--- src/rtl/router_pkt_src.sv ---
// router_pkt_src: LFSR packet generator that drives the router input port under busy back-pressure
module router_pkt_src #(
  parameter int MAX_LEN = 63
) (
  input  logic                             clk,
  input  logic                             rstn,
  input  logic                             start,
  input  logic [1:0]                       dest,
  input  logic [$clog2(MAX_LEN+1)-1:0]     len,
  input  logic [7:0]                       seed,
  input  logic                             inject_err,
  input  logic                             busy,
  output logic                             pkt_valid,
  output logic [7:0]                       data_in,
  output logic                             active,
  output logic                             done,
  output logic [15:0]                      pkt_count
);
  localparam int LW = $clog2(MAX_LEN + 1);
  typedef enum logic [1:0] {IDLE, HEADER, PAYLOAD, PARITY} state_t;
  state_t        state_q, state_d;
  logic [7:0]    lfsr_q, lfsr_d, par_q, par_d, data_q, data_d;
  logic [LW-1:0] cnt_q, cnt_d;
  logic          err_q, err_d, valid_q, valid_d, active_q, active_d, done_q, done_d;
  logic [15:0]   count_q, count_d;
  logic [7:0]    lfsr_nx;
  assign lfsr_nx   = {lfsr_q[6:0], lfsr_q[7] ^ lfsr_q[5] ^ lfsr_q[4] ^ lfsr_q[3]};
  assign pkt_valid = valid_q;
  assign data_in   = data_q;
  assign active    = active_q;
  assign done      = done_q;
  assign pkt_count = count_q;
  always_comb begin
    state_d  = state_q;
    lfsr_d   = lfsr_q;
    par_d    = par_q;
    data_d   = data_q;
    cnt_d    = cnt_q;
    err_d    = err_q;
    valid_d  = valid_q;
    active_d = active_q;
    done_d   = 1'b0;
    count_d  = count_q;
    case (state_q)
      IDLE:
        if (start && len != '0 && dest != 2'b11) begin
          state_d  = HEADER;
          lfsr_d   = seed == 8'h00 ? 8'h01 : seed;
          err_d    = inject_err;
          cnt_d    = len;
          par_d    = {len, dest};
          data_d   = {len, dest};
          valid_d  = 1'b1;
          active_d = 1'b1;
        end
      HEADER:
        if (!busy) begin
          state_d = PAYLOAD;
          data_d  = lfsr_q;
        end
      PAYLOAD:
        if (!busy) begin
          par_d  = par_q ^ data_q;
          lfsr_d = lfsr_nx;
          cnt_d  = cnt_q - LW'(1);
          if (cnt_q == LW'(1)) begin
            state_d = PARITY;
            valid_d = 1'b0;
            data_d  = par_q ^ data_q ^ {7'b0, err_q};
          end else begin
            data_d = lfsr_nx;
          end
        end
      PARITY:
        if (!busy) begin
          state_d  = IDLE;
          done_d   = 1'b1;
          count_d  = count_q + 16'd1;
          active_d = 1'b0;
          data_d   = 8'h00;
        end
      default: state_d = IDLE;
    endcase
  end
  always_ff @(posedge clk or negedge rstn) begin
    if (!rstn) begin
      state_q  <= IDLE;
      lfsr_q   <= 8'h01;
      par_q    <= 8'h00;
      data_q   <= 8'h00;
      cnt_q    <= '0;
      err_q    <= 1'b0;
      valid_q  <= 1'b0;
      active_q <= 1'b0;
      done_q   <= 1'b0;
      count_q  <= 16'd0;
    end else begin
      state_q  <= state_d;
      lfsr_q   <= lfsr_d;
      par_q    <= par_d;
      data_q   <= data_d;
      cnt_q    <= cnt_d;
      err_q    <= err_d;
      valid_q  <= valid_d;
      active_q <= active_d;
      done_q   <= done_d;
      count_q  <= count_d;
    end
  end
endmodule
--- config.mk ---
export PLATFORM = asap7
export DESIGN_NAME = router_pkt_src
export DESIGN_NICKNAME = d
export VERILOG_FILES = /design/src/rtl/router_pkt_src.sv
export SDC_FILE = /design/constraint.sdc
export NUM_CORES = 1
export LEC_CHECK = 0
export BUFFER_PORTS_ARGS = -buffer_cell BUFx2_ASAP7_75t_R
export CORE_MARGIN = 1
export CORE_UTILIZATION = 58
export CORNER = WC
export DETAILED_ROUTE_END_ITERATION = 16
export PLACE_DENSITY = 0.94
export SYNTH_ARGS = -nofsm -noshare
export SYNTH_HDL_FRONTEND = slang
export SYNTH_SLANG_ARGS = --single-unit
--- constraint.sdc ---
# times in ps, capacitances in fF
create_clock -name clk -period 570 [get_ports clk]
set_input_delay 28.5 -clock clk [delete_from_list [all_inputs] [get_ports clk]]
set_output_delay 28.5 -clock clk [all_outputs]
set_load 5 [all_outputs]
==> impl_metrics.py, run 1 <==
metrics = {
    "outcome": {
        "status": "finished, final reports clean",
    },
    "power": {
        "power.leakage_nw": 463,
        "power_density_nw_per_um2": 9560,
        "totalPowerFinal_uw": 526,
        "vdd_drop_max_mv": 3.00,
    },
    "final_layout": {
        "final_area_um2": 55.0,
        "synthToLayoutAreaGrowth_pct": 21.7,
        "finalNetCount": 465,
        "layout-drive-gt1-share_pct": 33.7,
        "fin_util_pct": 72.3,
        "diodes": 0,
        "fill_cells": 391,
        "fin_cells": 509,
    },
    "worst_setup_path": {
        "critPathKind": "reg2reg",
        "r2r-start": "state_q[0]",
        "arrival_ps": 590,
        "crit_fanout": 24,
        "start_kind": "register",
        "end_kind": "register",
        "crit_required_ps": 632,
        "reg2reg_depth": 5,
        "crit_start": "state_q[0]",
    },
    "clock_network": {
        "tritoncts": "built",
        "clk_latency_ps": 90,
        "clkSlewWorstSetupHoldPaths_ps": 75,
        "cts_buffer_depth": 2,
        "ctsRootBufferMaster": "BUFx2",
        "htreeDepth": 2,
        "cts_made_buffers": 5,
        "cts-resized-gates": 0,
        "cts_setup_buffers": 0,
        "cts_sinks": 52,
    },
    "yosys": {
        "synth_seq_area_share_pct": 43.6,
        "async_flop_share_pct": 100,
        "syn_area_per_cell_um2": 0.142,
        "yosys_most_used_dff": "DFFASRHQNx1",
        "synth_top_area_share_pct": 43.6,
        "yosysWarnings": 1,
        "synth.most_common_cell": "DFFASRHQNx1",
        "yosysTopAreaCell": "DFFASRHQNx1",
        "ys_seq_elements": 52,
        "ys_types": 28,
        "synth_area_leaders": "DFFASRHQNx1 (44%), XNOR2x2 (7.8%), NAND2x1 (6.6%)",
        "syn-cell-area_um2": 45.2,
        "synthCells": 318,
        "ys_top_cells_by_count": "DFFASRHQNx1 (52), INVx1 (37), NAND2x1 (34)",
    },
    "detailed_routing": {
        "drt-m2-wl_um": 291,
        "ant_nets": 0,
        "wl_m4_um": 93,
        "drc": 0,
        "dr.pass1.iters": 4,
        "routed_wl_um": 877,
        "avgViaCountPerCell": 6.67,
        "wl_per_cell_um": 1.72,
        "vias": 3396,
        "routed-wl-m3_um": 463,
        "drt_iter0_drc": 85,
    },
    "global_route": {
        "grt_usage_pct": 9.74,
        "grt_pass1_wl_mm": 1.45,
        "grt_max_degree": 30,
        "first_global_vias": 3258,
        "grt.overflow.total": 0,
    },
    "placed_design": {
        "place.gp.congestion": 0.553,
        "dp_worst_setup_slack_ps": 60.3,
        "post-dp-hpwl_um": 637,
        "placed_cells": 472,
        "port_buffers": 47,
        "post_dp_cell_area_um2": 52.2,
    },
    "worst_hold_path": {
        "min_path_type": "in2async",
    },
    "floorplan": {
        "core-area_um2": 76.0,
        "start_util_pct": 59.5,
        "die-area_um2": 117,
        "io_pins": 48,
        "placementRows": 32,
        "die_h_um": 10.8,
        "die_w_um": 10.8,
    },
    "timing": {
        "slew_headroom_pct": 42.4,
        "finalClockSkew_ps": 10.6,
        "drv_slew": 0,
        "max_freq_mhz": 1900,
        "tightest_slew_ps": 184,
        "period_share_pct": 92.6,
        "post-route-min-period_ps": 528,
        "rsz0062_at_grt": "no",
        "whs_ps": 6.38,
        "tns_ps": 0,
        "setup_slack_ps": 42.4,
        "finalSetupViolCount": 0,
        "hold_violations": 0,
    },
    "flow_run": {
        "drv_cap": 0,
    },
}
kinds of logic after synthesis:
kind of cell / Yosys count / share of synthesized area, %
compound gates: 99 / 23.7
buf+inv: 53 / 6.19
other cells: 1 / 0.0967
simple gates: 88 / 17.5
flops: 52 / 43.6
xor+xnor: 25 / 8.93
worst max-delay path, stage by stage, from the launching register on:
cell	delay [ps]
DFFASRHQNx1	104
BUFx2	91
AND2x2	74
AO21x1	106
BUFx3	79
AO22x1	44
where the power goes:
part	leakage (nW)	internal [mW]	total, mW	switching [mW]
combinational	320	0.147	0.301	0.153
clock	11.4	0.0144	0.0423	0.0279
sequential	132	0.138	0.183	0.0449
total	463	0.300	0.526	0.226
layout make-up:
type / instances / area, um2 / area share (%)
clock inverter: 2 / 0.160 / 0.292
tap: 64 / 1.87 / 3.39
inverter: 37 / 1.62 / 2.94
timing repair buffer: 84 / 6.15 / 11.2
multi-input combinational: 212 / 22.7 / 41.2
tie: 52 / 2.27 / 4.13
clock buffer: 6 / 0.569 / 1.03
sequential: 52 / 19.7 / 35.8
routing by layer:
layer	vias to the layer above	GRT usage (%)	share of wire [%]
M7	-	0	0
M6	0	0	0
M5	0	2.69	3.3
M4	36	2.52	11
M3	252	21.3	53
M2	1834	20.8	33
M1	1274	-	-
placed cells by master, fill, tap and decap left out, drive strengths merged:
cell       Yosys  layout
OR5            1       1
DFFASRHQN     52      52
INV           37      39
AND3          11      11
OAI22          1       1
AO21          33      33
AND4           1       1
OA211         10      10
OAI21         11      11
NOR2          10      10
XNOR2         24      24
OR2            3       3
OA22           1       1
XOR2           1       1
TIEHI          1      52
AND2          10      10
OR4            6       6
AOI22          5       5
OA21          11      11
NAND2         34      34
OR3           11      11
AO22           6       6
AOI21         13      13
AO32           8       8
BUF           16      90
NAND3          1       1
state kept, by name, indices dropped and copies added (netlist names):
register and cells:
done 1, par_q 8, pkt_count 16, lfsr_q 8, err_q 1, data_in 8, state_q 2, active 1
cnt_q 6, pkt_valid 1
repair_timing:
| action | CTS | global route |
|---|---|---|
| endpoints found under the setup margin | 0 | 0 |
| endpoints found under the hold margin | 51 | 0 |
| hold buffers | 29 | 0 |
path summary, 6_finish.rpt:
kind | slack (ps) | to
max | 42 | cnt_q[4]
min | 6 | lfsr_q[0]
max reg2reg | 42 | cnt_q[4]
min reg2reg | 84 | active
max in group asynchronous | 461 | par_q[4]
min in group clk | 10 | lfsr_q[0]
(Power assumes the default switching activity.)
==> run 2: changes to the inputs <==
- CORE_UTILIZATION: 58 -> 35
- PLACE_DENSITY: 0.94 -> 0.67
==> run 2 against run 1 <==
Against the previous run:
- clock power is 9.2% higher
- clock skew down 3.1 ps
- critical path depth did not move
- die area rose by 52%
- global-route usage fell by 3.3 points
- sequential share of layout area is 0.36 points lower
- first-iteration DRC count fell by 21%
- hold slack worse by 4.0 ps
- non-clock buffer count is 4 lower
- register-to-register slack improved by 33 ps
- critical path type unchanged
- largest power group unchanged
==> impl_metrics.py, run 2 (synthesized netlist as in run 1, its figures left out) <==
metrics = {
    "detailed_routing": {
        "dr.pass1.iters": 3,
        "ant_nets": 0,
        "drt_iter0_drc": 67,
        "avgViaCountPerCell": 6.30,
        "drc": 0,
        "wl_per_cell_um": 1.71,
        "vias": 3295,
        "routed_wl_um": 896,
    },
    "final_layout": {
        "layout_commonest_cell": "BUFx2",
        "finalNetCount": 461,
        "fin_util_pct": 44.5,
        "layout_common_cells": "BUFx2 (77), DFFASRHQNx1 (52), TIEHIx1 (52)",
        "diodes": 0,
        "largest_reg_flops": 16,
        "layout-drive-gt1-share_pct": 33.1,
        "synthToLayoutAreaGrowth_pct": 22.9,
    },
    "placed_design": {
        "post-dp-hpwl_um": 653,
        "port_buffers": 47,
        "place.gp.congestion": 0.564,
    },
    "floorplan": {
        "io_pins": 48,
        "die_h_um": 13.4,
        "placementRows": 41,
        "start_util_pct": 36.2,
        "core-area_um2": 125,
        "die_w_um": 13.4,
        "die-area_um2": 179,
    },
    "clock_network": {
        "tritoncts": "built",
        "cts-resized-gates": 0,
        "cts_sinks": 52,
        "htreeDepth": 2,
        "cts_setup_buffers": 0,
        "clkSlewWorstSetupHoldPaths_ps": 50,
        "cts_made_buffers": 5,
        "clk_latency_ps": 90,
        "cts_buffer_depth": 2,
        "ctsRootBufferMaster": "BUFx4",
    },
    "worst_setup_path": {
        "critPathKind": "reg2reg",
        "rrSetupSlack_ps": 76,
        "start_kind": "register",
        "reg2reg_depth": 5,
        "r2r-start": "pkt_count[1]",
        "crit_start": "pkt_count[1]",
        "regToRegEndpoint": "pkt_count[15]",
        "arrival_ps": 555,
        "worstSetupEndpoint": "pkt_count[15]",
        "crit_required_ps": 631,
        "end_kind": "register",
        "crit_fanout": 8,
    },
    "global_route": {
        "grt_usage_pct": 6.41,
        "grt_pass1_wl_mm": 1.49,
        "grt.overflow.total": 0,
        "first_global_vias": 3085,
        "grt_max_degree": 30,
    },
    "timing": {
        "tightest_slew_ps": 191,
        "rsz0062_at_grt": "no",
        "hold_violations": 0,
        "drv_slew": 0,
        "max_freq_mhz": 2020,
        "finalSetupViolCount": 0,
        "whs_ps": 2.43,
        "slew_headroom_pct": 40.4,
        "finalClockSkew_ps": 7.46,
        "post-route-min-period_ps": 494,
        "tns_ps": 0,
        "period_share_pct": 86.7,
    },
    "outcome": {
        "status": "finished, final reports clean",
    },
    "power": {
        "seq_power_share_pct": 34.6,
        "clkPwrFrac_pct": 8.8,
        "power.leakage_nw": 462,
        "vdd_drop_max_mv": 4.43,
        "power_density_nw_per_um2": 9500,
        "switching_share_pct": 43.0,
        "combPwrFrac_pct": 56.6,
        "p_sw_uw": 227,
        "intPower_uw": 301,
        "totalPowerFinal_uw": 528,
    },
    "flow_run": {
        "drv_cap": 0,
    },
    "worst_hold_path": {
        "min_path_type": "in2reg",
    },
}
[run 2: worst min path at each step]
stage                from          to  cells past startpoint
2_1_floorplan        rstn   lfsr_q[0]                      0
3_3_place_gp   inject_err       err_q                      2
3_5_place_dp   inject_err       err_q                      2
4_1_cts              busy  state_q[1]                      4
5_1_grt              busy  state_q[1]                      4
6_report             busy  state_q[1]                      4
[run 2: routing by layer]
| layer | wire [um] | share of wire (%) | global-route usage, % | vias to the layer above |
|---|---|---|---|---|
| M7 | 0 | 0 | 0 | - |
| M6 | 0 | 0 | 0 | 0 |
| M5 | 21 | 2.3 | 1.53 | 0 |
| M4 | 88 | 9.8 | 2.48 | 24 |
| M3 | 448 | 50 | 12.5 | 176 |
| M2 | 337 | 38 | 14.9 | 1830 |
| M1 | - | - | - | 1265 |
[run 2: layout make-up]
cell class	instances	area, um2
well taps	82	2.39
clock buffers	5	0.510
multi-input cells	212	22.7
clock inverters	3	0.525
flip-flops and latches	52	19.7
inverters	37	1.62
repair buffers	80	5.88
tie cells	52	2.27
fillers	652	69.4
[run 2: what timing repair did]
action                                  in CTS  in global routing
hold buffers                                25                  0
hold endpoints to repair                    53                  0
endpoints found under the setup margin       0                  0
[run 2: critical path, cell delays in order (launching register included)]
cell,delay [ps]
DFFASRHQNx1,114
OR5x1,93
OR3x1,80
OR4x1,85
OR4x1,72
XNOR2x1,21
[run 2: per-stage QoR]
| stage | std cells | setup slack, ps | cell area [um2] |
|---|---|---|---|
| 6_report | 523 | 75.6 | 55.6 |
| 3_3_place_gp | 490 | 89.9 | 52.7 |
| 2_1_floorplan | 369 | 85.7 | 47.4 |
| 3_5_place_dp | 490 | 81.6 | 52.7 |
| 4_1_cts | 523 | 74.0 | 55.6 |
| 5_1_grt | 523 | 59.5 | 55.6 |
[run 2: power groups by stage]
stage	Combinational [mW]	Sequential, mW	Clock [mW]
4_1_cts	0.301	0.183	0.0478
2_1_floorplan	0.259	0.178	0
3_5_place_dp	0.298	0.185	0
5_1_grt	0.315	0.186	0.0502
6_report	0.299	0.183	0.0462
3_3_place_gp	0.296	0.184	0
==> run 3: changes to the inputs <==
- ABC_AREA: default -> 1
- PLACE_DENSITY: 0.67 -> 0.66
==> run 3 against run 2 <==
Against the previous run:
- combinational power is 9.0% higher
- power is 1.4% higher
- hold slack better by 2.4 ps
- final area is 8.0% higher
- sequential share of layout area is 2.6 points lower
- first-iteration DRC count is 25% lower
- utilization is 2.1 points lower
- die area is 9.8% higher
- register-to-register slack better by 35 ps
- sequential power is 9% lower
- critical path type unchanged
- highest routed layer unchanged
==> impl_metrics.py, run 3 <==
metrics = {
    "final_layout": {
        "finalNetCount": 509,
        "largest_reg_flops": 16,
        "fill_cells": 712,
        "layout_common_cells": "BUFx2 (68), NOR2x1 (58), DFFASRHQNx1 (52), TIEHIx1 (52), INVx1 (50)",
        "diodes": 0,
        "seq_area_um2": 19.7,
        "multi_input_comb_area_um2": 27.0,
        "layout_commonest_cell": "BUFx2",
        "synthToLayoutAreaGrowth_pct": 19.0,
        "layout-drive-gt1-share_pct": 25.6,
    },
    "detailed_routing": {
        "ant_nets": 0,
        "avgViaCountPerCell": 6.04,
        "vias": 3486,
        "wl_per_cell_um": 1.74,
        "dr.pass1.iters": 3,
        "drc": 0,
        "routed_wl_mm": 1.01,
        "drt_iter0_drc": 50,
    },
    "timing": {
        "slew_headroom_pct": 42.3,
        "finalSetupViolCount": 0,
        "finalClockSkew_ps": 6.25,
        "max_freq_mhz": 2180,
        "hold_violations": 0,
        "tns_ps": 0,
        "post-route-min-period_ps": 459,
        "rsz0062_at_grt": "no",
        "tightest_slew_ps": 184,
        "period_share_pct": 80.5,
        "drv_slew": 0,
    },
    "floorplan": {
        "placementRows": 44,
        "core-area_um2": 142,
        "die_w_um": 14.0,
        "die-area_um2": 196,
        "start_util_pct": 35.6,
        "io_pins": 48,
        "die_h_um": 14.0,
    },
    "yosys": {
        "synth_area_leaders": "DFFASRHQNx1 (39%), NOR2x1 (10%), OAI21x1 (9.7%)",
        "syn-cell-area_um2": 50.4,
        "synthCells": 369,
        "yosysWarnings": 1,
        "ys_top_cells_by_count": "NOR2x1 (58), DFFASRHQNx1 (52), INVx1 (50)",
        "async_flop_share_pct": 100,
        "yosysTopAreaCell": "DFFASRHQNx1",
        "synth_top_area_share_pct": 39.1,
        "synth.most_common_cell": "NOR2x1",
        "yosys_most_used_dff": "DFFASRHQNx1",
        "synth_seq_area_share_pct": 39.1,
        "syn_area_per_cell_um2": 0.137,
        "ys_seq_elements": 52,
        "ys_types": 29,
    },
    "power": {
        "vdd_drop_max_mv": 2.00,
        "power_density_nw_per_um2": 8920,
        "power.leakage_nw": 532,
        "totalPowerFinal_uw": 535,
    },
    "clock_network": {
        "clkSlewWorstSetupHoldPaths_ps": 46,
        "tritoncts": "built",
        "cts_buffer_depth": 2,
        "htreeDepth": 2,
        "cts_made_buffers": 5,
        "cts-resized-gates": 0,
        "clk_latency_ps": 89,
        "cts_sinks": 52,
        "cts_setup_buffers": 0,
        "ctsRootBufferMaster": "BUFx4",
    },
    "worst_setup_path": {
        "arrival_ps": 521,
        "end_kind": "register",
        "crit_fanout": 11,
        "cpPeakStageDelay_ps": 97,
        "rrSetupSlack_ps": 111,
        "r2r-start": "state_q[0]",
        "crit_required_ps": 632,
        "crit_start": "state_q[0]",
        "crit_slowest_cell": "DFFASRHQNx1",
        "start_kind": "register",
        "path_cells": "BUFx2, OR3x1, NOR2x2, NAND2x1, NOR2x1, XOR2x2",
        "critPathKind": "reg2reg",
    },
    "global_route": {
        "grt_usage_pct": 6.50,
        "grt.overflow.total": 0,
        "first_global_vias": 3301,
        "grt_max_degree": 39,
        "grt_pass1_wl_mm": 1.60,
    },
    "worst_hold_path": {
        "min_path_type": "in2reg",
        "hp-start": "len[4]",
    },
    "placed_design": {
        "place.gp.congestion": 0.552,
        "port_buffers": 47,
        "post-dp-hpwl_um": 769,
    },
    "outcome": {
        "status": "finished, final reports clean",
    },
    "flow_run": {
        "drv_cap": 0,
    },
}
-- run 3: cell types whose count changed after synthesis, moves of 8 or more --
cell	delta
AO21x1	-17
AO32x1	-8
BUFx2	-14
INVx1	+13
NAND2x1	+9
NOR2x1	+48
OA211x2	-10
OA21x2	-10
OAI21x1	+31
OR3x1	-8
XNOR2x2	-11
XOR2x2	+13
-- run 3: cell families (layout without fill, tap and decap cells) --
family,after synthesis,after routing,synth area share [%]
simple gates,140,140,25.9
flops,52,52,39.1
xor+xnor,25,25,7.95
compound gates,88,88,19.8
other cells,1,52,0.0868
buf+inv,63,132,7.17
-- run 3: what timing repair did --
action,in CTS,in global routing
endpoints found under the hold margin,36,1
setup endpoints to repair,0,0
hold buffers,17,1
-- run 3: final timing paths --
check | end | cells after the start
max in group asynchronous | lfsr_q[6] | 5
setup reg to reg | pkt_count[15] | 6
min in group asynchronous | lfsr_q[0] | 5
setup / recovery | pkt_count[15] | 6
hold reg to reg | pkt_valid | 1
hold / removal | cnt_q[4] | 4
-- run 3: report_power, final --
group	switching, mW	internal (mW)	leakage (nW)
clock	0.0286	0.0143	11.4
combinational	0.191	0.135	399
sequential	0.0361	0.130	122
-- run 3: critical path: cells and delay by family, from the launching register on --
kind,cells,cell delay [ps]
XOR/XNOR,1,53
buffers and inverters,1,59
flip-flops,1,97
AND/OR/NAND/NOR,4,220
-- run 3: per-stage QoR --
stage	cell area (um2)	hold WS, ps	setup WS, ps	utilization (%)	cells
6_report	60.0	4.78	111	42.3	577
5_1_grt	60.0	1.26	91.2	42.3	577
4_1_cts	59.9	0.699	113	42.3	576
3_5_place_dp	58.0	67.0	121	40.9	551
3_3_place_gp	58.0	67.6	131	40.9	551
2_1_floorplan	52.6	-14.3	148	-	420
-- run 3: per-layer routing --
layer	GRT usage (%)	vias to the layer above	wire length, um
M5	1.32	0	15
M2	14.5	1956	391
M4	2.46	23	90
M3	13.3	159	508
M1	-	1348	-
M6	0	0	0
M7	0	-	0
-- run 3: area by class of cell --
cell class,count,share of cell area (%)
clock buffers,5,0.850
repair buffers,71,8.79
flip-flops and latches,52,32.8
well taps,88,4.28
clock inverters,3,0.364
inverters,53,4.01
multi-input cells,253,45.1
tie cells,52,3.79
